This run uses the ASAP7 PDK with modified .lib files. The gates' delay, capacitance and power values were changed, so the results differ from those of the original ASAP7. The other PDK files (.lef, .gds, wire RC) are unchanged.

[config.mk]
export PLATFORM = asap7
export DESIGN_NAME = seq_mult_hs
export DESIGN_NICKNAME = d
export VERILOG_FILES = /design/src/rtl/mult_pkg.sv /design/src/rtl/seq_mult_ctrl.sv /design/src/rtl/seq_mult_hs.sv
export SDC_FILE = /design/constraint.sdc
export NUM_CORES = 1
export LEC_CHECK = 0
export ABC_AREA = 1
export BUFFER_PORTS_ARGS = -buffer_cell BUFx2_ASAP7_75t_R
export CAP_MARGIN = 30
export CORE_MARGIN = 2.5
export CORE_UTILIZATION = 45
export CORNER = WC
export CTS_CLUSTER_DIAMETER = 25
export DETAILED_ROUTE_END_ITERATION = 8
export GPL_ROUTABILITY_DRIVEN = 1
export PLACE_DENSITY = 0.67
export SLEW_MARGIN = 20
export SYNTH_ARGS = -nofsm -noshare
export SYNTH_HDL_FRONTEND = slang
export SYNTH_HIERARCHICAL = 1
export SYNTH_MINIMUM_KEEP_SIZE = 0
export SYNTH_SLANG_ARGS = --single-unit
export WC_NLDM_LIB_FILES = /design/modified/asap7sc7p5t_AO_RVT_SS_nldm_211120.lib /design/modified/asap7sc7p5t_INVBUF_RVT_SS_nldm_220122.lib /design/modified/asap7sc7p5t_OA_RVT_SS_nldm_211120.lib /design/modified/asap7sc7p5t_SIMPLE_RVT_SS_nldm_211120.lib /design/modified/asap7sc7p5t_SEQ_RVT_SS_nldm_220123.lib
[constraint.sdc]
# times in ps, capacitances in fF
create_clock -name clk -period 560 [get_ports clk]
set_input_delay 56 -clock clk [delete_from_list [all_inputs] [get_ports clk]]
set_output_delay 56 -clock clk [all_outputs]
set_load 2 [all_outputs]
[src/rtl/mult_pkg.sv]
// Shared definitions for the sequential shift-add multiplier: FSM state encoding and the
// conditional two's-complement negate used for operand magnitude and product sign fix-up.
package mult_pkg;

    typedef enum logic [1:0] {
        S_IDLE = 2'd0,
        S_CALC = 2'd1,
        S_DONE = 2'd2
    } state_t;

    // Widest product the helper can serve; callers size-cast the result down.
    localparam int unsigned MAX_PW = 128;

    function automatic logic [MAX_PW-1:0] cond_neg(input logic [MAX_PW-1:0] x,
                                                   input logic              neg);
        return neg ? -x : x;
    endfunction

endpackage

[src/rtl/seq_mult_ctrl.sv]
// Controller for seq_mult_hs: IDLE/CALC/DONE sequencing, iteration counter and the
// valid/ready handshake outputs.
module seq_mult_ctrl
    import mult_pkg::*;
#(
    parameter int unsigned WIDTH = 8,
    parameter int unsigned CNT_W = $clog2(WIDTH) + 1
) (
    input  logic clk,
    input  logic rst,
    input  logic in_valid,
    input  logic out_ready,
    input  logic rest_zero,
    output logic in_ready,
    output logic out_valid,
    output logic busy,
    output logic load,
    output logic calc,
    output logic finish
);

    state_t             state_q, state_d;
    logic   [CNT_W-1:0] cnt_q, cnt_d;

    always_ff @(posedge clk) begin
        if (rst) begin
            state_q <= S_IDLE;
            cnt_q   <= '0;
        end else begin
            state_q <= state_d;
            cnt_q   <= cnt_d;
        end
    end

    always_comb begin
        state_d = state_q;
        cnt_d   = cnt_q;
        load    = 1'b0;
        finish  = 1'b0;
        unique case (state_q)
            S_IDLE: begin
                if (in_valid) begin
                    load    = 1'b1;
                    cnt_d   = CNT_W'(WIDTH);
                    state_d = S_CALC;
                end
            end
            S_CALC: begin
                cnt_d = cnt_q - 1'b1;
                // Early exit once no set multiplier bits remain after this step.
                if (rest_zero || (cnt_q == CNT_W'(1))) begin
                    finish  = 1'b1;
                    state_d = S_DONE;
                end
            end
            S_DONE: begin
                if (out_ready) begin
                    state_d = S_IDLE;
                end
            end
            default: state_d = S_IDLE;
        endcase
    end

    assign in_ready  = (state_q == S_IDLE);
    assign out_valid = (state_q == S_DONE);
    assign busy      = (state_q != S_IDLE);
    assign calc      = (state_q == S_CALC);

endmodule

[src/rtl/seq_mult_hs.sv]
// Iterative shift-add multiplier with valid/ready handshakes; operands are reduced to
// magnitudes at acceptance and the sign is reapplied to the product on completion.
module seq_mult_hs
    import mult_pkg::*;
#(
    parameter int unsigned WIDTH   = 8,
    parameter bit          SIGN_EN = 1'b1
) (
    input  logic                 clk,
    input  logic                 rst,
    input  logic                 in_valid,
    output logic                 in_ready,
    input  logic [WIDTH-1:0]     sa,
    input  logic [WIDTH-1:0]     sb,
    input  logic                 is_signed,
    output logic                 out_valid,
    input  logic                 out_ready,
    output logic [2*WIDTH-1:0]   tich,
    output logic                 busy
);

    localparam int unsigned PW    = 2 * WIDTH;
    localparam int unsigned CNT_W = $clog2(WIDTH) + 1;

    logic [PW-1:0]    acc_q, mcand_q, tich_q;
    logic [WIDTH-1:0] mplier_q;
    logic             neg_q;

    logic             sgn;
    logic [WIDTH-1:0] abs_a, abs_b;
    logic [PW-1:0]    acc_n, prod;
    logic             load, calc, finish, rest_zero;

    assign sgn   = SIGN_EN && is_signed;
    assign abs_a = WIDTH'(cond_neg(MAX_PW'(sa), sgn & sa[WIDTH-1]));
    assign abs_b = WIDTH'(cond_neg(MAX_PW'(sb), sgn & sb[WIDTH-1]));

    assign acc_n     = acc_q + (mplier_q[0] ? mcand_q : '0);
    assign prod      = PW'(cond_neg(MAX_PW'(acc_n), neg_q));
    assign rest_zero = ((mplier_q >> 1) == '0);

    seq_mult_ctrl #(
        .WIDTH (WIDTH),
        .CNT_W (CNT_W)
    ) u_ctrl (
        .clk       (clk),
        .rst       (rst),
        .in_valid  (in_valid),
        .out_ready (out_ready),
        .rest_zero (rest_zero),
        .in_ready  (in_ready),
        .out_valid (out_valid),
        .busy      (busy),
        .load      (load),
        .calc      (calc),
        .finish    (finish)
    );

    always_ff @(posedge clk) begin
        if (rst) begin
            acc_q    <= '0;
            mcand_q  <= '0;
            mplier_q <= '0;
            neg_q    <= 1'b0;
            tich_q   <= '0;
        end else if (load) begin
            mcand_q  <= PW'(abs_a);
            mplier_q <= abs_b;
            neg_q    <= sgn & (sa[WIDTH-1] ^ sb[WIDTH-1]);
            acc_q    <= '0;
            tich_q   <= '0;
        end else if (calc) begin
            mcand_q  <= mcand_q << 1;
            mplier_q <= mplier_q >> 1;
            if (finish) begin
                tich_q <= prod;
            end else begin
                acc_q  <= acc_n;
            end
        end
    end

    assign tich = tich_q;

endmodule
[asap7_excerpts/config.mk]
# Excerpt of asap7/config.mk
# A value set with ?= is a default, which the design's own settings replace.
export DONT_USE_CELLS          = *x1p*_ASAP7* *xp*_ASAP7*
export DONT_USE_CELLS          += SDF* ICG*
export IO_PLACER_H             ?= M4
export IO_PLACER_V             ?= M5
export PLACE_DENSITY ?= 0.60
export MIN_ROUTING_LAYER       ?= M2
export MIN_CLK_ROUTING_LAYER   ?= M4
export MAX_ROUTING_LAYER       ?= M7
[asap7_excerpts/tech.lef]
# Excerpt of asap7/lef/asap7_tech_1x_201209.lef
LAYER M1
  TYPE ROUTING ;
  DIRECTION VERTICAL ;
  PITCH 0.036 ;
  WIDTH 0.018 ;
END M1
LAYER M2
  TYPE ROUTING ;
  DIRECTION HORIZONTAL ;
  WIDTH 0.018 ;
  PITCH 0.045 0.036 ;
END M2
LAYER M3
  TYPE ROUTING ;
  DIRECTION VERTICAL ;
  PITCH 0.036 ;
  WIDTH 0.018 ;
END M3
LAYER M4
  TYPE ROUTING ;
  DIRECTION HORIZONTAL ;
  PITCH 0.048 ;
  WIDTH 0.024 ;
END M4
LAYER M5
  TYPE ROUTING ;
  DIRECTION VERTICAL ;
  PITCH 0.048 ;
  WIDTH 0.024 ;
END M5
LAYER M6
  TYPE ROUTING ;
  DIRECTION HORIZONTAL ;
  PITCH 0.064 ;
  WIDTH 0.032 ;
END M6
LAYER M7
  TYPE ROUTING ;
  DIRECTION VERTICAL ;
  PITCH 0.064 ;
  WIDTH 0.032 ;
  TYPE ROUTING ;
  DIRECTION VERTICAL ;
END M7
# Excerpt of asap7/lef/asap7sc7p5t_28_R_1x_220121a.lef
SITE asap7sc7p5t
  CLASS CORE ;
  SIZE 0.054 BY 0.270 ;
END asap7sc7p5t
[asap7_excerpts/setRC.tcl]
# Excerpt of asap7/setRC.tcl
# Resistance in kohm and capacitance in fF, per um of wire. Final timing uses extracted values instead.
set_layer_rc -layer M2 -resistance 4.62311E-02 -capacitance 1.84542E-01
set_layer_rc -layer M3 -resistance 3.63251E-02 -capacitance 1.53955E-01
set_layer_rc -layer M4 -resistance 2.03083E-02 -capacitance 1.89434E-01
set_layer_rc -layer M5 -resistance 1.93005E-02 -capacitance 1.71593E-01
set_layer_rc -layer M6 -resistance 1.18619E-02 -capacitance 1.76146E-01
set_layer_rc -layer M7 -resistance 1.25311E-02 -capacitance 1.47030E-01
set_wire_rc -signal -resistance 3.23151E-02 -capacitance 1.73323E-01
set_wire_rc -clock -resistance 5.13971E-02 -capacitance 1.44549E-01
[asap7_excerpts/modified/cells.lib]
/* modified .lib: these are not the original PDK's values */
/* Excerpt of the modified library that the flow read. Cells: for some kinds of gate, the type with
   the most instances after synthesis of run 1. It also covers part of the worst setup path after
   synthesis of run 1. Delay tables are given for some arcs of that path, cut to the rows and
   columns near its slews and loads. Of an arc's conditions, only those that set its delay on the
   path are kept. The other tables are samples, cut to their first index points. Units and nominal
   conditions, the same in each file, are given once. Other cells, attributes and tables are
   omitted. */
/* /design/modified/asap7sc7p5t_AO_RVT_SS_nldm_211120.lib (modified) */
library (asap7sc7p5t_AO_RVT_SS_nldm_211120) {
  delay_model : table_lookup;
  capacitive_load_unit (1,ff);
  leakage_power_unit : "1pW";
  time_unit : "1ps";
  voltage_unit : "1V";
  input_threshold_pct_fall : 50;
  input_threshold_pct_rise : 50;
  nom_voltage : 0.63;
  output_threshold_pct_fall : 50;
  output_threshold_pct_rise : 50;
  slew_lower_threshold_pct_fall : 10;
  slew_lower_threshold_pct_rise : 10;
  slew_upper_threshold_pct_fall : 90;
  slew_upper_threshold_pct_rise : 90;
  lu_table_template (delay_template_7x7_x1) {
    variable_1 : input_net_transition;
    variable_2 : total_output_net_capacitance;
  }
  cell (AO21x1_ASAP7_75t_R) {
    area : 0.08748;
    leakage_power () {
      value : 3941.06;
    }
    pin (Y) {
      direction : output;
      function : "(A1 * A2) + (B)";
      timing () {
        related_pin : "A1";
        timing_sense : positive_unate;
        timing_type : combinational;
        cell_rise (delay_template_7x7_x1) {
          index_1 ("5, 10, 20");
          index_2 ("0.72, 1.44");
          values ( \
            "22.568, 27.3703", \
            "23.7228, 28.528", \
            "25.9565, 30.7303" \
          );
        }
      }
    }
    pin (A1) {
      direction : input;
      capacitance : 0.550521;
    }
    pin (A2) {
      direction : input;
      capacitance : 0.56523;
    }
    pin (B) {
      direction : input;
      capacitance : 0.566181;
    }
  }
}
/* /design/modified/asap7sc7p5t_INVBUF_RVT_SS_nldm_220122.lib (modified) */
library (asap7sc7p5t_INVBUF_RVT_SS_nldm_211120) {
  lu_table_template (delay_template_7x7_x1) {
    variable_1 : input_net_transition;
    variable_2 : total_output_net_capacitance;
  }
  cell (BUFx12f_ASAP7_75t_R) {
    area : 0.26244;
    pin (Y) {
      direction : output;
      function : "A";
      timing () {
        related_pin : "A";
        timing_sense : positive_unate;
        timing_type : combinational;
        cell_fall (delay_template_7x7_x1) {
          index_1 ("10, 20, 40, 80");
          index_2 ("5.76, 11.52, 23.04, 46.08");
          values ( \
            "27.2835, 30.9968, 37.2748, 48.2144", \
            "31.0935, 34.8179, 41.0278, 51.9906", \
            "38.4186, 42.2285, 48.4778, 59.4614", \
            "49.0781, 53.0925, 59.6452, 70.8313" \
          );
        }
      }
    }
    pin (A) {
      direction : input;
      capacitance : 1.9147;
    }
  }
  cell (BUFx2_ASAP7_75t_R) {
    area : 0.0729;
    leakage_power () {
      value : 3734.08;
    }
    pin (Y) {
      direction : output;
      function : "A";
    }
    pin (A) {
      direction : input;
      capacitance : 0.44572;
    }
  }
  cell (INVx1_ASAP7_75t_R) {
    area : 0.04374;
    leakage_power () {
      value : 982.95;
    }
    pin (Y) {
      direction : output;
      function : "!A";
      timing () {
        related_pin : "A";
        timing_sense : negative_unate;
        timing_type : combinational;
        cell_fall (delay_template_7x7_x1) {
          index_1 ("5, 10, 20, 40, 80");
          index_2 ("0.72, 1.44, 2.88, 5.76");
          values ( \
            "6.39961, 9.19536, 14.7019, 25.6913", \
            "7.93042, 10.6453, 16.204, 27.1832", \
            "10.5238, 13.6379, 19.1644, 30.1932", \
            "14.1907, 18.5915, 25.2201, 36.2393", \
            "19.1374, 25.4814, 34.782, 48.4618" \
          );
        }
      }
    }
    pin (A) {
      direction : input;
      capacitance : 0.480376;
    }
  }
}
/* /design/modified/asap7sc7p5t_OA_RVT_SS_nldm_211120.lib (modified) */
library (asap7sc7p5t_OA_RVT_SS_nldm_211120) {
  lu_table_template (delay_template_7x7_x1) {
    variable_1 : input_net_transition;
    variable_2 : total_output_net_capacitance;
  }
  power_lut_template (power_template_7x7_x1) {
    variable_1 : input_transition_time;
    variable_2 : total_output_net_capacitance;
  }
  cell (OA21x2_ASAP7_75t_R) {
    area : 0.10206;
    leakage_power () {
      value : 4417.35;
    }
    pin (Y) {
      direction : output;
      function : "(A1 * B) + (A2 * B)";
      timing () {
        related_pin : "A1";
        timing_sense : positive_unate;
        timing_type : combinational;
        cell_fall (delay_template_7x7_x1) {
          index_1 ("10, 20");
          index_2 ("1.44, 2.88, 5.76");
          values ( \
            "40.976, 46.7439, 56.2106", \
            "43.4776, 49.2627, 58.7231" \
          );
        }
      }
      internal_power () {
        related_pin : "B";
        when : "(!A1 * A2)";
        rise_power (power_template_7x7_x1) {
          index_1 ("5, 10, 20");
          index_2 ("1.44, 2.88");
          values ( \
            "0.0894751, 0.0934057", \
            "0.0882232, 0.0920153", \
            "0.0861088, 0.0895427" \
          );
        }
      }
    }
    pin (A1) {
      direction : input;
      capacitance : 0.461705;
    }
    pin (A2) {
      direction : input;
      capacitance : 0.488632;
    }
    pin (B) {
      direction : input;
      capacitance : 0.478447;
    }
  }
}
/* /design/modified/asap7sc7p5t_SIMPLE_RVT_SS_nldm_211120.lib (modified) */
library (asap7sc7p5t_SIMPLE_RVT_SS_nldm_211120) {
  lu_table_template (delay_template_7x7_x1) {
    variable_1 : input_net_transition;
    variable_2 : total_output_net_capacitance;
  }
  power_lut_template (power_template_7x7_x1) {
    variable_1 : input_transition_time;
    variable_2 : total_output_net_capacitance;
  }
  cell (AND2x2_ASAP7_75t_R) {
    area : 0.08748;
    leakage_power () {
      value : 4020.06;
    }
    pin (Y) {
      direction : output;
      function : "(A * B)";
      timing () {
        related_pin : "B";
        timing_sense : positive_unate;
        timing_type : combinational;
        cell_rise (delay_template_7x7_x1) {
          index_1 ("10, 20");
          index_2 ("1.44, 2.88");
          values ( \
            "19.5639, 23.314", \
            "21.6892, 25.4291" \
          );
        }
      }
    }
    pin (A) {
      direction : input;
      capacitance : 0.349047;
    }
    pin (B) {
      direction : input;
      capacitance : 0.382503;
    }
  }
  cell (FAx1_ASAP7_75t_R) {
    area : 0.20412;
    leakage_power () {
      value : 5345.77;
    }
    pin (CON) {
      direction : output;
      function : "(!A * !B) + (!A * !CI) + (!B * !CI)";
      timing () {
        related_pin : "B";
        timing_sense : negative_unate;
        timing_type : combinational;
        when : "(!A * CI)";
        cell_rise (delay_template_7x7_x1) {
          index_1 ("10, 20");
          index_2 ("0.72, 1.44, 2.88");
          values ( \
            "35.2353, 45.4774, 65.5468", \
            "38.0927, 48.4299, 68.8851" \
          );
        }
      }
    }
    pin (SN) {
      direction : output;
      function : "(A * B * !CI) + (A * !B * CI) + (!A * B * CI) + (!A * !B * !CI)";
    }
    pin (A) {
      direction : input;
      capacitance : 1.79912;
    }
    pin (B) {
      direction : input;
      capacitance : 1.96855;
    }
    pin (CI) {
      direction : input;
      capacitance : 1.49383;
    }
  }
  cell (NAND2x1_ASAP7_75t_R) {
    area : 0.08748;
    leakage_power () {
      value : 2417.16;
    }
    pin (Y) {
      direction : output;
      function : "(!A) + (!B)";
    }
    pin (A) {
      direction : input;
      capacitance : 0.702923;
    }
    pin (B) {
      direction : input;
      capacitance : 0.702577;
    }
  }
  cell (NAND2x2_ASAP7_75t_R) {
    area : 0.1458;
    pin (Y) {
      direction : output;
      function : "(!A) + (!B)";
      timing () {
        related_pin : "B";
        timing_sense : negative_unate;
        timing_type : combinational;
        cell_fall (delay_template_7x7_x1) {
          index_1 ("20, 40, 80");
          index_2 ("1.44, 2.88");
          values ( \
            "10.9387, 13.824", \
            "14.0552, 18.0607", \
            "18.0022, 23.5403" \
          );
        }
      }
    }
    pin (A) {
      direction : input;
      capacitance : 1.36133;
    }
    pin (B) {
      direction : input;
      capacitance : 1.45232;
    }
  }
  cell (NOR2x1_ASAP7_75t_R) {
    area : 0.08748;
    leakage_power () {
      value : 2123.47;
    }
    pin (Y) {
      direction : output;
      function : "(!A * !B)";
      timing () {
        related_pin : "B";
        timing_sense : negative_unate;
        timing_type : combinational;
        cell_rise (delay_template_7x7_x1) {
          index_1 ("5, 10");
          index_2 ("2.88, 5.76, 11.52");
          values ( \
            "17.0084, 28.9334, 52.716", \
            "17.9197, 29.8596, 53.7604" \
          );
        }
      }
      internal_power () {
        related_pin : "B";
        rise_power (power_template_7x7_x1) {
          index_1 ("5, 10");
          index_2 ("0.72, 1.44, 2.88");
          values ( \
            "0.100275, 0.101735, 0.102536", \
            "0.0975867, 0.0993373, 0.100802" \
          );
        }
      }
    }
    pin (A) {
      direction : input;
      capacitance : 0.761566;
    }
    pin (B) {
      direction : input;
      capacitance : 0.77408;
    }
  }
  cell (OR3x1_ASAP7_75t_R) {
    area : 0.08748;
    leakage_power () {
      value : 2559.71;
    }
    pin (Y) {
      direction : output;
      function : "(A) + (B) + (C)";
      timing () {
        related_pin : "A";
        timing_sense : positive_unate;
        timing_type : combinational;
        cell_rise (delay_template_7x7_x1) {
          index_1 ("5, 10");
          index_2 ("0.72, 1.44");
          values ( \
            "12.7055, 15.9243", \
            "13.8574, 17.092" \
          );
        }
      }
    }
    pin (A) {
      direction : input;
      capacitance : 0.406392;
    }
    pin (B) {
      direction : input;
      capacitance : 0.378068;
    }
    pin (C) {
      direction : input;
      capacitance : 0.378454;
    }
  }
  cell (XOR2x2_ASAP7_75t_R) {
    area : 0.16038;
    leakage_power () {
      value : 7208.45;
    }
    pin (Y) {
      direction : output;
      function : "(A * !B) + (!A * B)";
      timing () {
        related_pin : "A";
        timing_sense : positive_unate;
        timing_type : combinational;
        when : "!B";
        cell_rise (delay_template_7x7_x1) {
          index_1 ("5, 10");
          index_2 ("1.44, 2.88, 5.76");
          values ( \
            "26.8892, 31.8592, 40.4226", \
            "28.0748, 33.0342, 41.5915" \
          );
        }
      }
    }
    pin (A) {
      direction : input;
      capacitance : 0.923508;
    }
    pin (B) {
      direction : input;
      capacitance : 0.98226;
    }
  }
}
/* /design/modified/asap7sc7p5t_SEQ_RVT_SS_nldm_220123.lib (modified) */
library (asap7sc7p5t_SEQ_RVT_SS_nldm_220123) {
  lu_table_template (delay_template_7x7) {
    variable_1 : input_net_transition;
    variable_2 : total_output_net_capacitance;
  }
  power_lut_template (passive_power_template_7x1) {
    variable_1 : input_transition_time;
  }
  cell (DFFHQNx1_ASAP7_75t_R) {
    area : 0.2916;
    leakage_power () {
      value : 4659.4;
    }
    pin (QN) {
      direction : output;
      function : "IQN";
      timing () {
        related_pin : "CLK";
        timing_sense : non_unate;
        timing_type : rising_edge;
        cell_fall (delay_template_7x7) {
          index_1 ("5, 10");
          index_2 ("1.44, 2.88");
          values ( \
            "83.4316, 97.5558", \
            "85.3849, 99.5232" \
          );
        }
      }
    }
    pin (CLK) {
      direction : input;
      capacitance : 0.348378;
      internal_power () {
        when : "(!D * !QN)";
        fall_power (passive_power_template_7x1) {
          index_1 ("5, 10, 20");
          values ( \
            "0.216625, 0.215616, 0.213649" \
          );
        }
      }
    }
    pin (D) {
      direction : input;
      capacitance : 0.409286;
    }
    ff (IQN,IQNN) {
      clocked_on : "CLK";
      next_state : "!D";
    }
  }
}
The following results are with the modified .lib, not the original.
Use of the excerpt's cells after synthesis of run 1
{"lib_cell": "NOR2x1", "count": 126, "total_area_um2": 11.022}
{"lib_cell": "INVx1", "count": 98, "total_area_um2": 4.287}
{"lib_cell": "DFFHQNx1", "count": 63, "total_area_um2": 18.371}
{"lib_cell": "OA21x2", "count": 48, "total_area_um2": 4.899}
{"lib_cell": "AO21x1", "count": 40, "total_area_um2": 3.499}
{"lib_cell": "NAND2x1", "count": 38, "total_area_um2": 3.324}
{"lib_cell": "AND2x2", "count": 34, "total_area_um2": 2.974}
{"lib_cell": "BUFx2", "count": 23, "total_area_um2": 1.677}
{"lib_cell": "XOR2x2", "count": 16, "total_area_um2": 2.566}
{"lib_cell": "NAND2x2", "count": 10, "total_area_um2": 1.458}
{"lib_cell": "OR3x1", "count": 4, "total_area_um2": 0.350}
{"lib_cell": "BUFx12f", "count": 3, "total_area_um2": 0.787}
{"lib_cell": "FAx1", "count": 1, "total_area_um2": 0.204}
{"lib_cell": "types not in the excerpt (28)", "count": 178, "total_area_um2": 23.867}
{"lib_cell": "total", "count": 682, "total_area_um2": 79.286}

Worst setup path after synthesis of run 1, arc by arc
Ideal clock, no wire load.
{"block": "synth_launch", "path_type": "reg-to-reg", "launch_clock_arrival_ps": 0.0}
{"lib_cell": "DFFHQNx1", "arc": "CLK -> QN", "edge_in_out": "rise -> fall", "in_slew_ps": 0.0, "output_load_fF": 1.91, "cell_delay_ps": 86.1, "t_out_ps": 86.1}
{"lib_cell": "BUFx12f", "arc": "A -> Y", "edge_in_out": "fall -> fall", "in_slew_ps": 48.6, "output_load_fF": 7.19, "cell_delay_ps": 41.7, "t_out_ps": 127.8}
{"lib_cell": "BUFx12f", "arc": "A -> Y", "edge_in_out": "fall -> fall", "in_slew_ps": 16.3, "output_load_fF": 16.61, "cell_delay_ps": 36.2, "t_out_ps": 164.0}
{"lib_cell": "NOR2x2", "arc": "B -> Y", "edge_in_out": "fall -> rise", "in_slew_ps": 24.0, "output_load_fF": 2.25, "cell_delay_ps": 13.2, "t_out_ps": 177.2}
{"lib_cell": "AND2x4", "arc": "B -> Y", "edge_in_out": "rise -> rise", "in_slew_ps": 18.8, "output_load_fF": 1.90, "cell_delay_ps": 19.4, "t_out_ps": 196.6}
{"lib_cell": "INVx1", "arc": "A -> Y", "edge_in_out": "rise -> fall", "in_slew_ps": 9.8, "output_load_fF": 1.97, "cell_delay_ps": 12.6, "t_out_ps": 209.2}
{"lib_cell": "FAx1", "arc": "B -> CON", "edge_in_out": "fall -> rise", "in_slew_ps": 17.5, "output_load_fF": 1.22, "cell_delay_ps": 44.5, "t_out_ps": 253.8}
{"lib_cell": "INVx1", "arc": "A -> Y", "edge_in_out": "rise -> fall", "in_slew_ps": 77.4, "output_load_fF": 0.93, "cell_delay_ps": 20.7, "t_out_ps": 274.4}
{"lib_cell": "NOR3x1", "arc": "C -> Y", "edge_in_out": "fall -> rise", "in_slew_ps": 21.9, "output_load_fF": 1.12, "cell_delay_ps": 16.2, "t_out_ps": 290.6}
{"lib_cell": "AND2x2", "arc": "B -> Y", "edge_in_out": "rise -> rise", "in_slew_ps": 19.5, "output_load_fF": 2.20, "cell_delay_ps": 23.5, "t_out_ps": 314.2}
{"lib_cell": "NOR2x1", "arc": "B -> Y", "edge_in_out": "rise -> fall", "in_slew_ps": 15.7, "output_load_fF": 2.33, "cell_delay_ps": 14.4, "t_out_ps": 328.5}
{"lib_cell": "AND2x2", "arc": "B -> Y", "edge_in_out": "fall -> fall", "in_slew_ps": 20.2, "output_load_fF": 0.77, "cell_delay_ps": 20.9, "t_out_ps": 349.4}
{"lib_cell": "NOR2x1", "arc": "B -> Y", "edge_in_out": "fall -> rise", "in_slew_ps": 8.1, "output_load_fF": 4.17, "cell_delay_ps": 22.9, "t_out_ps": 372.3}
{"lib_cell": "NAND2x2", "arc": "B -> Y", "edge_in_out": "rise -> fall", "in_slew_ps": 42.3, "output_load_fF": 2.16, "cell_delay_ps": 16.3, "t_out_ps": 388.7}
{"lib_cell": "OA21x2", "arc": "A1 -> Y", "edge_in_out": "fall -> fall", "in_slew_ps": 17.9, "output_load_fF": 1.16, "cell_delay_ps": 41.8, "t_out_ps": 430.5}
{"lib_cell": "AND2x2", "arc": "B -> Y", "edge_in_out": "fall -> fall", "in_slew_ps": 17.9, "output_load_fF": 0.79, "cell_delay_ps": 20.3, "t_out_ps": 450.8}
{"lib_cell": "OAI21x1", "arc": "A2 -> Y", "edge_in_out": "fall -> rise", "in_slew_ps": 8.2, "output_load_fF": 0.43, "cell_delay_ps": 15.3, "t_out_ps": 466.1}
{"lib_cell": "AND3x1", "arc": "A -> Y", "edge_in_out": "rise -> rise", "in_slew_ps": 20.7, "output_load_fF": 0.52, "cell_delay_ps": 23.1, "t_out_ps": 489.1}
{"lib_cell": "BUFx3", "arc": "A -> Y", "edge_in_out": "rise -> rise", "in_slew_ps": 11.9, "output_load_fF": 0.41, "cell_delay_ps": 22.9, "t_out_ps": 512.1}
{"block": "synth_capture", "arrival_time_ps": 512.1, "required_time_ps": 530.5, "path_slack_ps": 18.4}

The following results are with the modified .lib, not the original.
==> insert_results.sql, run 1 <==
INSERT INTO impl_metrics (metric_group, metric, value, unit) VALUES
('run_status', 'status', 'complete, no violations', ''),
('clock_tree', 'ctsHoldBuffers', '5', ''),
('critical_path', 'timing.critical_path.arrival', '598', 'ps'),
('clock_tree', 'clock_insertion_delay_at_the_later_pin_of_the_skew_report', '97', 'ps'),
('detailed_routing', 'num_vias', '4971', ''),
('die', 'design.portCount', '40', ''),
('clock_tree', 'tritoncts_num_sinks', '63', ''),
('sta', 'max_slew_violation_total_from_the_final_report', '0', ''),
('place', 'dpl.hpwl', '1.11', 'mm'),
('layout', 'n_antenna_cell', '0', ''),
('detailed_routing', 'ant_nets_after_route', '0', ''),
('critical_path', 'cp_data_required_time', '639', 'ps'),
('job', 'drv_cap', '0', ''),
('global_route', 'globalRouteOverflowTotal', '0', ''),
('detailed_routing', 'drt_pre_antenna_iters', '2', ''),
('critical_path', 'cp-end-kind', 'register', ''),
('layout', 'layout.cells.most_common', 'NOR2x1_ASAP7_75t_R', ''),
('min_path', 'min_path_type', 'primary input to register', ''),
('synthesis', 'mapped_cells', '682', ''),
('power_and_ir_drop', 'vdd.ir_drop.worst', '0.850', 'mV'),
('die', 'dieArea', '334', 'um2'),
('place', 'placer_s_final_routability_congestion_estimate', '0.547', ''),
('clock_tree', 'htree_num_levels', '3', ''),
('detailed_routing', 'wire_per_inst', '1.66', 'um'),
('sta', 'timing.final.setup_violations', '0', ''),
('sta', 'timing.slew.headroom', '34.9', '%'),
('synthesis', 'ys_seq_elements', '63', ''),
('synthesis', 'synth_seq_area_share', '23.2', '%'),
('power_and_ir_drop', 'total_leakage_power', '1.90', 'uW'),
('sta', 'rsz_0062_raised_after_global_routing', 'false', ''),
('die', 'dieHeight', '18.3', 'um'),
('detailed_routing', 'iteration_0_drc_count_of_the_detailed_router', '37', ''),
('global_route', 'grt_first_pass_wirelength', '2.26', 'mm'),
('sta', 'final_worst_path_setup_slack', '40.4', 'ps'),
('sta', 'fin_skew', '7.02', 'ps'),
('die', 'placeableCoreArea', '171', 'um2'),
('place', 'post_placement_worst_setup_slack', '43.0', 'ps'),
('die', 'starting_density_of_the_core', '46.2', '%'),
('sta', 'tightest_slew', '208', 'ps'),
('clock_tree', 'cts_tree', 'built', ''),
('critical_path', 'worstSetupStartpointType', 'register', ''),
('clock_tree', 'postCtsSetupBuffers', '0', ''),
('critical_path', 'setup.worst_path.class', 'register to register', ''),
('synthesis', 'mapped_cell_area', '79.3', 'um2'),
('global_route', 'grt_start_max_net_pins', '26', ''),
('sta', 'achievable-frequency', '1.92', 'GHz'),
('power_and_ir_drop', 'cellPowerDensity', '2680', 'nW/um2'),
('critical_path', 'path_max_fanout', '8', ''),
('synthesis', 'synth.distinct_cells', '41', ''),
('sta', 'whs', '12.3', 'ps'),
('synthesis', 'async_s_r_ff_share_synth', '0', '%'),
('clock_tree', 'cts_root_buffer', 'BUFx4_ASAP7_75t_R', ''),
('synthesis', 'synth_nets', '704', ''),
('synthesis', 'avgSynthCellArea', '0.116', 'um2'),
('global_route', 'grt_usage', '5.05', '%'),
('layout', 'layout-drive-gt1-share', '37.4', '%'),
('clock_tree', 'numCtsBuffers', '9', ''),
('sta', 'final.min_clock_period', '520', 'ps'),
('critical_path', 'setup.reg_to_reg.worst_slack', '40', 'ps'),
('clock_tree', 'cts_max_path_buffers', '2', ''),
('layout', 'finish.net_count', '731', ''),
('place', 'io_buffer_count', '39', ''),
('global_route', 'first_global_vias', '4883', ''),
('clock_tree', 'path_clk_slew', '34', 'ps'),
('detailed_routing', 'routed_wl', '1.34', 'mm'),
('synthesis', 'synthFlopType', 'DFFHQNx1_ASAP7_75t_R', ''),
('synthesis', 'yosysWarningCount', '33', ''),
('layout', 'final_cell_mix', '126 x NOR2x1_ASAP7_75t_R, 98 x INVx1_ASAP7_75t_R, 62 x DFFHQNx1_ASAP7_75t_R, 48 x OA21x2_ASAP7_75t_R, 45 x BUFx2_ASAP7_75t_R', ''),
('die', 'die_w', '18.3', 'um'),
('sta', 'fin_setup_tns', '0', 'ps'),
('sta', 'finalHoldViolations', '0', ''),
('die', 'floorplan.rows', '48', ''),
('sta', 'post-route-period-util', '92.8', '%'),
('layout', 'syn2layout_area_growth', '6.11', '%'),
('clock_tree', 'postCtsResizedCells', '0', ''),
('detailed_routing', 'count_of_unresolved_drc_violations_after_routing', '0', ''),
('detailed_routing', 'vias_per_cell', '6.14', '');
[stage by stage]
stage               area [um2]  util [%]  instances  power, uW
floorplan                 79.3         -        682        154
global placement          82.1      47.9        788        161
detailed placement        82.1      47.9        788        162
CTS                       84.1      49.0        809        227
global route              84.1      49.1        810        237
finish                    84.1      49.1        810        225
[cells by family (layout without fill, tap and decap cells)]
group,Yosys count,count (layout),synth area share [%]
buffers and inverters,149,181,11.1
AOI/OAI and AO/OA,132,132,17.3
xor gates and xnor gates,22,22,4.52
adders and majority gates,1,1,0.257
DFF,63,63,23.2
and+or+nand+nor,315,315,43.7
[state kept, by name, indices dropped and copies added (netlist names)]
signal / cells
u_ctrl/cnt_q: 4
acc_q: 16
neg_q: 1
mplier_q: 8
u_ctrl/state_q: 2
tich: 16
mcand_q: 16
[area by class of cell]
class,count,area [um2]
clock buffers,10,1.12
clock inverters,6,0.510
fillers,917,87.3
inverters,114,5.32
multi-input cells,470,52.1
flip-flops and latches,63,18.4
well taps,96,2.80
repair buffers,51,3.86
[critical path: stages (launching register included)]
cell and delay (ps):
DFFHQNx2_ASAP7_75t_R 123, NOR2x2_ASAP7_75t_R 18, AND2x4_ASAP7_75t_R 21, INVx1_ASAP7_75t_R 13, FAx1_ASAP7_75t_R 90, INVx1_ASAP7_75t_R 28
NAND2x2_ASAP7_75t_R 21, NOR2x2_ASAP7_75t_R 13, INVx2_ASAP7_75t_R 8, NOR3x1_ASAP7_75t_R 15, NAND2x2_ASAP7_75t_R 20, NOR3x1_ASAP7_75t_R 15
NOR2x2_ASAP7_75t_R 16, NOR3x2_ASAP7_75t_R 17, NAND2x2_ASAP7_75t_R 30, NOR2x1_ASAP7_75t_R 18, NOR2x1_ASAP7_75t_R 11, NOR3x1_ASAP7_75t_R 13
NOR2x2_ASAP7_75t_R 9
[cells in the mapped netlist (2+ instances only)]
master | n | area share [%]
XOR2x1_ASAP7_75t_R | 2 | 0.44
NOR2x1_ASAP7_75t_R | 126 | 14
BUFx6f_ASAP7_75t_R | 2 | 0.37
XNOR2x1_ASAP7_75t_R | 2 | 0.44
AND2x2_ASAP7_75t_R | 34 | 3.8
AND2x4_ASAP7_75t_R | 9 | 1.7
BUFx2_ASAP7_75t_R | 23 | 2.1
OA211x2_ASAP7_75t_R | 15 | 2.2
NOR3x2_ASAP7_75t_R | 7 | 2.6
NOR3x1_ASAP7_75t_R | 28 | 5.7
OA21x2_ASAP7_75t_R | 48 | 6.2
AO21x1_ASAP7_75t_R | 40 | 4.4
OR3x1_ASAP7_75t_R | 4 | 0.44
BUFx3_ASAP7_75t_R | 5 | 0.55
AOI21x1_ASAP7_75t_R | 22 | 3.2
NOR2x2_ASAP7_75t_R | 40 | 7.4
INVx3_ASAP7_75t_R | 3 | 0.28
XNOR2x2_ASAP7_75t_R | 2 | 0.40
DFFHQNx1_ASAP7_75t_R | 63 | 23
OAI21x1_ASAP7_75t_R | 3 | 0.44
BUFx12f_ASAP7_75t_R | 3 | 0.99
NAND2x1_ASAP7_75t_R | 38 | 4.2
INVx2_ASAP7_75t_R | 12 | 0.88
INVx1_ASAP7_75t_R | 98 | 5.4
XOR2x2_ASAP7_75t_R | 16 | 3.2
AND3x1_ASAP7_75t_R | 13 | 1.4
NAND2x2_ASAP7_75t_R | 10 | 1.8
[worst paths after layout]
path	start	to	depth (start not counted)
max reg2reg	mplier_q[0]$_SDFFE_PP0P_	tich[15]$_SDFFE_PP0P_	18
max	mplier_q[0]$_SDFFE_PP0P_	tich[15]$_SDFFE_PP0P_	18
min	sb[7]	neg_q$_SDFFE_PP0P_	4
min reg2reg	mcand_q[13]$_SDFFE_PP0P_	mcand_q[13]$_SDFFE_PP0P_	1
[layer usage]
| layer | routed length (um) | global-route usage [%] | part of all wire, % | vias to the layer above |
|---|---|---|---|---|
| M2 | 513 | 9.82 | 38 | 2676 |
| M7 | 0 | 0 | 0 | - |
| M5 | 29 | 1.38 | 2.2 | 0 |
| M3 | 729 | 11.2 | 54 | 114 |
| M6 | 0 | 0 | 0 | 0 |
| M1 | - | - | - | 2150 |
| M4 | 71 | 1.83 | 5.3 | 31 |
[report_power, final]
part / total [uW] / switching (uW) / internal, uW
logic: 94.5 / 61.1 / 31.8
clock network: 64.8 / 36.1 / 28.6
registers: 65.9 / 8.33 / 57.3
total: 225 / 106 / 118
Power figures use the tool's default switching activity.
==> inputs of run 2 (changes only) <==
--- a/config.mk
+++ b/config.mk
@@ -8,13 +8,15 @@
 export ABC_AREA = 1
 export BUFFER_PORTS_ARGS = -buffer_cell BUFx2_ASAP7_75t_R
 export CAP_MARGIN = 30
+export CELL_PAD_IN_SITES_DETAIL_PLACEMENT = 2
+export CELL_PAD_IN_SITES_GLOBAL_PLACEMENT = 2
 export CORE_MARGIN = 2.5
-export CORE_UTILIZATION = 45
+export CORE_UTILIZATION = 36
 export CORNER = WC
 export CTS_CLUSTER_DIAMETER = 25
 export DETAILED_ROUTE_END_ITERATION = 8
 export GPL_ROUTABILITY_DRIVEN = 1
-export PLACE_DENSITY = 0.67
+export PLACE_DENSITY_LB_ADDON = 0.1
 export SLEW_MARGIN = 20
 export SYNTH_ARGS = -nofsm -noshare
 export SYNTH_HDL_FRONTEND = slang
==> constraint.sdc (replaced) <==
# times in ps, capacitances in fF
create_clock -name clk -period 435 [get_ports clk]
set_input_delay 43.5 -clock clk [delete_from_list [all_inputs] [get_ports clk]]
set_output_delay 43.5 -clock clk [all_outputs]
set_load 2 [all_outputs]
The following results are with the modified .lib, not the original.
==> run 2 against run 1 <==
  * The flow now finishes with violations (setup timing)
  * Clock skew shrank 0.79 ps
  * Largest cell class unchanged
  * Sequential power is 30% higher
  * Final cell count up 7.2%
  * Non-clock buffer count grew 46
  * Power up 45%
  * Clock-buffer cell count increased by 5
  * Wire length rose by 24%
  * Register-to-register slack worse by 86 ps
==> insert_results.sql, run 2 (synthesis gave the netlist of run 1 again) <==
INSERT INTO impl_metrics (metric_group, metric, value, unit) VALUES
('sta', 'post-route-period-util', '110', '%'),
('detailed_routing', 'count_of_unresolved_drc_violations_after_routing', '0', ''),
('detailed_routing', 'drt_pre_antenna_iters', '3', ''),
('sta', 'timing.final.setup_violations', '19', ''),
('global_route', 'globalRouteOverflowTotal', '0', ''),
('critical_path', 'path_max_fanout', '8', ''),
('sta', 'fin_skew', '6.22', 'ps'),
('sta', 'max_slew_violation_total_from_the_final_report', '0', ''),
('critical_path', 'cp_data_required_time', '513', 'ps'),
('place', 'post_placement_worst_setup_slack', '-62.5', 'ps'),
('global_route', 'grt_first_pass_wirelength', '2.73', 'mm'),
('detailed_routing', 'wire_per_inst', '1.91', 'um'),
('detailed_routing', 'iteration_0_drc_count_of_the_detailed_router', '54', ''),
('layout', 'layout.cells.most_common', 'NOR2x1_ASAP7_75t_R', ''),
('critical_path', 'timing.critical_path.cells', 'NOR2x2 > AND2x4 > INVx4 > FAx1 > INVx1 > NAND2x2 > NOR2x2 > INVx2 > NOR3x1 > NAND2x2 > NOR3x1 > NOR2x2 > NOR3x2 > NAND2x2 > NOR2x1 > NOR2x1 > NOR3x1 > NOR2x2', ''),
('critical_path', 'timing.critical_path.mode_cell', 'NOR2x2_ASAP7_75t_R', ''),
('global_route', 'first_global_vias', '5644', ''),
('die', 'die_w', '19.8', 'um'),
('layout', 'syn2layout_area_growth', '14.5', '%'),
('layout', 'finish.net_count', '777', ''),
('run_status', 'status', 'finished, violations left', ''),
('job', 'drv_cap', '0', ''),
('layout', 'fin_area', '90.8', 'um2'),
('detailed_routing', 'num_vias', '5149', ''),
('power_and_ir_drop', 'vdd.ir_drop.worst', '1.31', 'mV'),
('sta', 'finalHoldViolations', '0', ''),
('detailed_routing', 'vias_per_cell', '5.93', ''),
('die', 'placeableCoreArea', '216', 'um2'),
('critical_path', 'critical-path-slowest-cell', 'DFFHQNx2_ASAP7_75t_R', ''),
('critical_path', 'worstSetupStartpointType', 'register', ''),
('die', 'starting_density_of_the_core', '36.8', '%'),
('clock_tree', 'numCtsBuffers', '9', ''),
('min_path', 'min_path_type', 'primary input to register', ''),
('sta', 'final_worst_path_setup_slack', '-45.3', 'ps'),
('place', 'numPlacedInstances', '845', ''),
('detailed_routing', 'routed_wl', '1.66', 'mm'),
('sta', 'rsz_0062_raised_after_global_routing', 'true', ''),
('sta', 'timing.slew.headroom', '49.0', '%'),
('detailed_routing', 'wl_m4', '79', 'um'),
('global_route', 'grt_usage', '5.39', '%'),
('die', 'dieArea', '394', 'um2'),
('place', 'dpl.hpwl', '1.43', 'mm'),
('run_status', 'violations', 'setup timing', ''),
('layout', 'n_antenna_cell', '0', ''),
('detailed_routing', 'wl_m2', '586', 'um'),
('layout', 'final_cell_count_no_fill', '868', ''),
('detailed_routing', 'ant_nets_after_route', '0', ''),
('clock_tree', 'tritoncts_num_sinks', '63', ''),
('clock_tree', 'cts_root_buffer', 'BUFx4_ASAP7_75t_R', ''),
('place', 'placer_s_final_routability_congestion_estimate', '0.544', ''),
('die', 'dieHeight', '19.8', 'um'),
('die', 'design.portCount', '40', ''),
('power_and_ir_drop', 'total_leakage_power', '2.23', 'uW'),
('die', 'floorplan.rows', '54', ''),
('layout', 'layout.filler_cells', '1434', ''),
('critical_path', 'timing.critical_path.arrival', '558', 'ps'),
('place', 'io_buffer_count', '39', ''),
('detailed_routing', 'm3WireLength', '966', 'um'),
('power_and_ir_drop', 'cellPowerDensity', '3610', 'nW/um2'),
('critical_path', 'critPathMaxStageDelay', '128', 'ps'),
('global_route', 'grt_start_max_net_pins', '23', ''),
('clock_tree', 'cts_max_path_buffers', '2', ''),
('sta', 'achievable-frequency', '2.08', 'GHz'),
('clock_tree', 'htree_num_levels', '3', ''),
('clock_tree', 'path_clk_slew', '31', 'ps'),
('clock_tree', 'cts_tree', 'built', ''),
('place', 'dpl_cell_area', '87.0', 'um2'),
('sta', 'tightest_slew', '163', 'ps'),
('layout', 'layout-drive-gt1-share', '43.8', '%'),
('layout', 'final_cell_mix', '113 x NOR2x1_ASAP7_75t_R, 96 x INVx1_ASAP7_75t_R, 62 x DFFHQNx1_ASAP7_75t_R, 53 x NOR2x2_ASAP7_75t_R, 48 x OA21x2_ASAP7_75t_R', ''),
('clock_tree', 'clock_insertion_delay_at_the_later_pin_of_the_skew_report', '95', 'ps'),
('sta', 'final.min_clock_period', '480', 'ps'),
('critical_path', 'setup.worst_path.class', 'register to register', ''),
('critical_path', 'cp-end-kind', 'register', '');
run 2: changes by cell type in the layout (fill, tap and decap cells not counted), sizes merged:
cell,previous run,this run
BUF,61,112
INV,120,115
run 2: final timing paths:
path,start,to,slack [ps],depth (start not counted)
worst max register to register,mplier_q[0]$_SDFFE_PP0P_,tich[15]$_SDFFE_PP0P_,-45,18
worst min-delay path,sb[7],neg_q$_SDFFE_PP0P_,7,4
worst min register to register,mcand_q[13]$_SDFFE_PP0P_,mcand_q[13]$_SDFFE_PP0P_,80,1
worst max-delay path,mplier_q[0]$_SDFFE_PP0P_,tich[15]$_SDFFE_PP0P_,-45,18
run 2: power by group:
group          internal (uW)  switching (uW)  total, uW
registers               73.9            11.6       85.7
logic                   57.4            85.1        144
clock network           55.7            41.8       97.5
run 2: routing by layer:
metal | global-route usage, % | vias to the layer above | share of wire (%)
M2 | 9.47 | 2798 | 35
M3 | 13.3 | 78 | 58
M1 | - | 2241 | -
M4 | 1.82 | 32 | 4.8
M7 | 0 | - | 0
M6 | 0 | 0 | 0
M5 | 1.09 | 0 | 1.7
run 2: cell type report:
cell class	instances	area (um2)	area share [%]
Multi-Input combinational cell	470	53.5	58.9
Sequential cell	63	18.4	20.2
Timing Repair Buffer	97	8.53	9.39
Inverter	114	5.38	5.92
Tap cell	108	3.15	3.47
Clock buffer	15	1.82	2.01
Clock inverter	1	0.0875	0.0963
run 2: timing repair:
item,CTS,global route
endpoints found under the setup margin,22,24
gates resized for setup,14,10
hold endpoints to repair,8,2
hold buffers,5,1
setup buffers,1,1
pin swaps,8,12
cloned,0,0
run 2: critical path: cells and delay by family (launching register included):
family | cells | cell delay, ps
buffers and inverters | 3 | 41
adders and majority gates | 1 | 68
DFF | 1 | 128
and+or+nand+nor | 14 | 224
run 2: stage by stage:
step | util [%] | setup TNS, ps | hold WS (ps) | power [uW]
floorplan | - | -1129 | 55.0 | 198
global placement | 40.3 | -575 | 80.6 | 228
detailed placement | 40.3 | -771 | 80.3 | 231
CTS | 41.8 | -588 | 2.42 | 332
global route | 42.1 | -996 | 1.54 | 346
finish | 42.1 | -512 | 7.46 | 328
==> inputs of run 3 (changes only) <==
==> constraint.sdc (replaced) <==
# times in ps, capacitances in fF
create_clock -name clk -period 435 [get_ports clk]
set_input_delay 21.75 -clock clk [delete_from_list [all_inputs] [get_ports clk]]
set_output_delay 21.75 -clock clk [all_outputs]
set_load 2 [all_outputs]
The following results are with the modified .lib, not the original.
==> run 3 against run 2 <==
  * The flow still finishes with violations (setup timing)
  * Fmax is 0.17% lower
  * Final cell count increased by 0.92%
  * Flip-flop and latch count is the same
  * Register-to-register slack is essentially flat
  * Clock power barely moved
  * First-iteration DRC count is 5.6% higher
  * Critical path type unchanged
==> insert_results.sql, run 3 (synthesis gave the netlist of run 1 again) <==
INSERT INTO impl_metrics (metric_group, metric, value, unit) VALUES
('layout', 'layout.cells.most_common', 'NOR2x1_ASAP7_75t_R', ''),
('sta', 'final_worst_path_setup_slack', '-46.1', 'ps'),
('power_and_ir_drop', 'vdd.ir_drop.worst', '1.31', 'mV'),
('layout', 'layout-drive-gt1-share', '44.4', '%'),
('detailed_routing', 'wl_m2', '587', 'um'),
('critical_path', 'path_max_fanout', '21', ''),
('critical_path', 'largest_delay_share_family_worst_path', 'simple AND/OR/NAND/NOR gates', ''),
('critical_path', 'worstPathBufferInverterCount', '3', ''),
('place', 'numPlacedInstances', '845', ''),
('critical_path', 'setup.worst_path.class', 'register to register', ''),
('clock_tree', 'cts_tree', 'built', ''),
('critical_path', 'r2r.worst_path.cells', '19', ''),
('detailed_routing', 'num_vias', '5174', ''),
('clock_tree', 'path_clk_slew', '31', 'ps'),
('layout', 'fin_area', '91.4', 'um2'),
('detailed_routing', 'ant_nets_after_route', '0', ''),
('detailed_routing', 'wire_per_inst', '1.90', 'um'),
('sta', 'rsz_0062_raised_after_global_routing', 'true', ''),
('critical_path', 'timing.critical_path.cells', 'BUFx12f > NOR2x2 > NAND2x2 > INVx3 > NOR2x2 > AND2x4 > NAND2x1 > NOR3x2 > NOR2x1 > NOR2x1 > NOR2x2 > INVx3 > NAND2x2 > NAND2x2 > NAND2x2 > NOR2x1 > NOR2x1 > NOR3x1 > NOR2x2', ''),
('sta', 'tightest_slew', '163', 'ps'),
('critical_path', 'worst_r2r_startpoint', 'mplier_q[0]$_SDFFE_PP0P_', ''),
('place', 'dpl_cell_area', '87.0', 'um2'),
('power_and_ir_drop', 'cellPowerDensity', '3600', 'nW/um2'),
('die', 'die_w', '19.8', 'um'),
('clock_tree', 'numCtsBuffers', '9', ''),
('critical_path', 'critPathMaxStageDelay', '128', 'ps'),
('sta', 'final.min_clock_period', '481', 'ps'),
('critical_path', 'timing.rr.end', 'tich[15]$_SDFFE_PP0P_', ''),
('min_path', 'hp-start', 'sb[7]', ''),
('sta', 'timing.final.setup_violations', '19', ''),
('layout', 'final_cell_mix', '113 x NOR2x1_ASAP7_75t_R, 96 x INVx1_ASAP7_75t_R, 62 x DFFHQNx1_ASAP7_75t_R, 55 x BUFx2_ASAP7_75t_R, 53 x NOR2x2_ASAP7_75t_R', ''),
('sta', 'finalHoldViolations', '0', ''),
('critical_path', 'setup.reg_to_reg.worst_slack', '-46', 'ps'),
('global_route', 'grt_start_max_net_pins', '23', ''),
('layout', 'final_cell_count_no_fill', '876', ''),
('place', 'io_buffer_count', '39', ''),
('die', 'placeableCoreArea', '216', 'um2'),
('sta', 'whs', '9.94', 'ps'),
('job', 'drv_cap', '0', ''),
('critical_path', 'cp_data_required_time', '513', 'ps'),
('die', 'starting_density_of_the_core', '36.8', '%'),
('sta', 'fin_skew', '6.02', 'ps'),
('die', 'dieArea', '394', 'um2'),
('die', 'floorplan.rows', '54', ''),
('die', 'dieHeight', '19.8', 'um'),
('detailed_routing', 'iteration_0_drc_count_of_the_detailed_router', '57', ''),
('detailed_routing', 'vias_per_cell', '5.91', ''),
('detailed_routing', 'topRoutingLayerUsed', 'M5', ''),
('global_route', 'grt_first_pass_wirelength', '2.75', 'mm'),
('layout', 'n_antenna_cell', '0', ''),
('critical_path', 'worstSetupStartpointType', 'register', ''),
('critical_path', 'cp-end-kind', 'register', ''),
('run_status', 'violations', 'setup timing', ''),
('critical_path', 'timing.critical_path.arrival', '559', 'ps'),
('power_and_ir_drop', 'total_leakage_power', '2.25', 'uW'),
('place', 'placer_s_final_routability_congestion_estimate', '0.544', ''),
('clock_tree', 'cts_max_path_buffers', '2', ''),
('min_path', 'min_path_type', 'primary input to register', ''),
('clock_tree', 'tritoncts_num_sinks', '63', ''),
('die', 'design.portCount', '40', ''),
('sta', 'fin_setup_tns', '-521', 'ps'),
('sta', 'timing.slew.headroom', '49.0', '%'),
('run_status', 'status', 'finished, violations left', ''),
('detailed_routing', 'wl_m4', '79', 'um'),
('global_route', 'grt_usage', '5.42', '%'),
('detailed_routing', 'drt_pre_antenna_iters', '3', ''),
('sta', 'achievable-frequency', '2.08', 'GHz'),
('min_path', 'hold_end', 'neg_q$_SDFFE_PP0P_', ''),
('detailed_routing', 'm3WireLength', '972', 'um'),
('layout', 'syn2layout_area_growth', '15.3', '%'),
('global_route', 'globalRouteOverflowTotal', '0', ''),
('place', 'dpl.hpwl', '1.43', 'mm'),
('critical_path', 'critical-path-slowest-cell', 'DFFHQNx2_ASAP7_75t_R', ''),
('sta', 'max_slew_violation_total_from_the_final_report', '0', ''),
('global_route', 'first_global_vias', '5683', ''),
('detailed_routing', 'routed_wl', '1.67', 'mm'),
('detailed_routing', 'count_of_unresolved_drc_violations_after_routing', '0', ''),
('clock_tree', 'htree_num_levels', '3', ''),
('layout', 'finish.net_count', '785', ''),
('clock_tree', 'clock_insertion_delay_at_the_later_pin_of_the_skew_report', '95', 'ps'),
('sta', 'post-route-period-util', '111', '%'),
('layout', 'layout.core_utilization', '42.4', '%'),
('min_path', 'hold_depth', '5', ''),
('clock_tree', 'cts_root_buffer', 'BUFx4_ASAP7_75t_R', '');
[run 3: cell types whose count changed in the layout (fill, tap and decap cells not counted)]
cell / before / now
BUFx2_ASAP7_75t_R: 47 / 55
[run 3: metrics by stage]
step                      total power [uW]  setup WS, ps
after CTS                              333         -50.8
after detailed placement               231         -62.5
after global placement                 228         -50.2
after global routing                   347         -73.9
final                                  329         -46.1
after floorplan                        198         -94.9
[run 3: layer usage]
layer,GRT usage (%),vias to the layer above
M7,0,-
M6,0,0
M5,1.09,0
M4,1.81,30
M3,13.4,74
M2,9.53,2813
M1,-,2257
[run 3: worst max-delay path by stage]
stage / from / endpoint / slack [ps] / cells past startpoint
floorplan: mplier_q[0]$_SDFFE_PP0P_ / tich[6]$_SDFFE_PP0P_ / -95 / 17
global placement: mplier_q[0]$_SDFFE_PP0P_ / tich[12]$_SDFFE_PP0P_ / -50 / 17
detailed placement: mplier_q[0]$_SDFFE_PP0P_ / tich[15]$_SDFFE_PP0P_ / -62 / 17
CTS: mplier_q[0]$_SDFFE_PP0P_ / tich[12]$_SDFFE_PP0P_ / -51 / 18
global route: mplier_q[0]$_SDFFE_PP0P_ / tich[15]$_SDFFE_PP0P_ / -74 / 18
finish: mplier_q[0]$_SDFFE_PP0P_ / tich[15]$_SDFFE_PP0P_ / -46 / 19
[run 3: power by group]
group	internal [uW]	switching, uW
sequential	73.9	11.6
combinational	58.1	85.3
clock	55.7	41.9
total	188	139
[run 3: tightest hold or removal path, cell delays in order]
cell and delay (ps):
BUFx2_ASAP7_75t_R 25, XOR2x2_ASAP7_75t_R 35, AOI22x1_ASAP7_75t_R 13, BUFx2_ASAP7_75t_R 26, INVx1_ASAP7_75t_R 8
[run 3: area by class of cell]
cell class                      instances  area [um2]
Timing Repair Buffer                  105        9.11
Sequential cell                        63        18.4
Clock buffer                           15        1.82
Tap cell                              108        3.15
Multi-Input combinational cell        470        53.5
Inverter                              114        5.38
Fill cell                            1438         124
Clock inverter                          1      0.0875
[run 3: what timing repair did]
action,CTS,global route
hold buffers,13,1
setup buffers,1,1
gates resized for setup,14,10
hold endpoints to repair,11,1
pin swaps,8,12
endpoints found under the setup margin,22,24
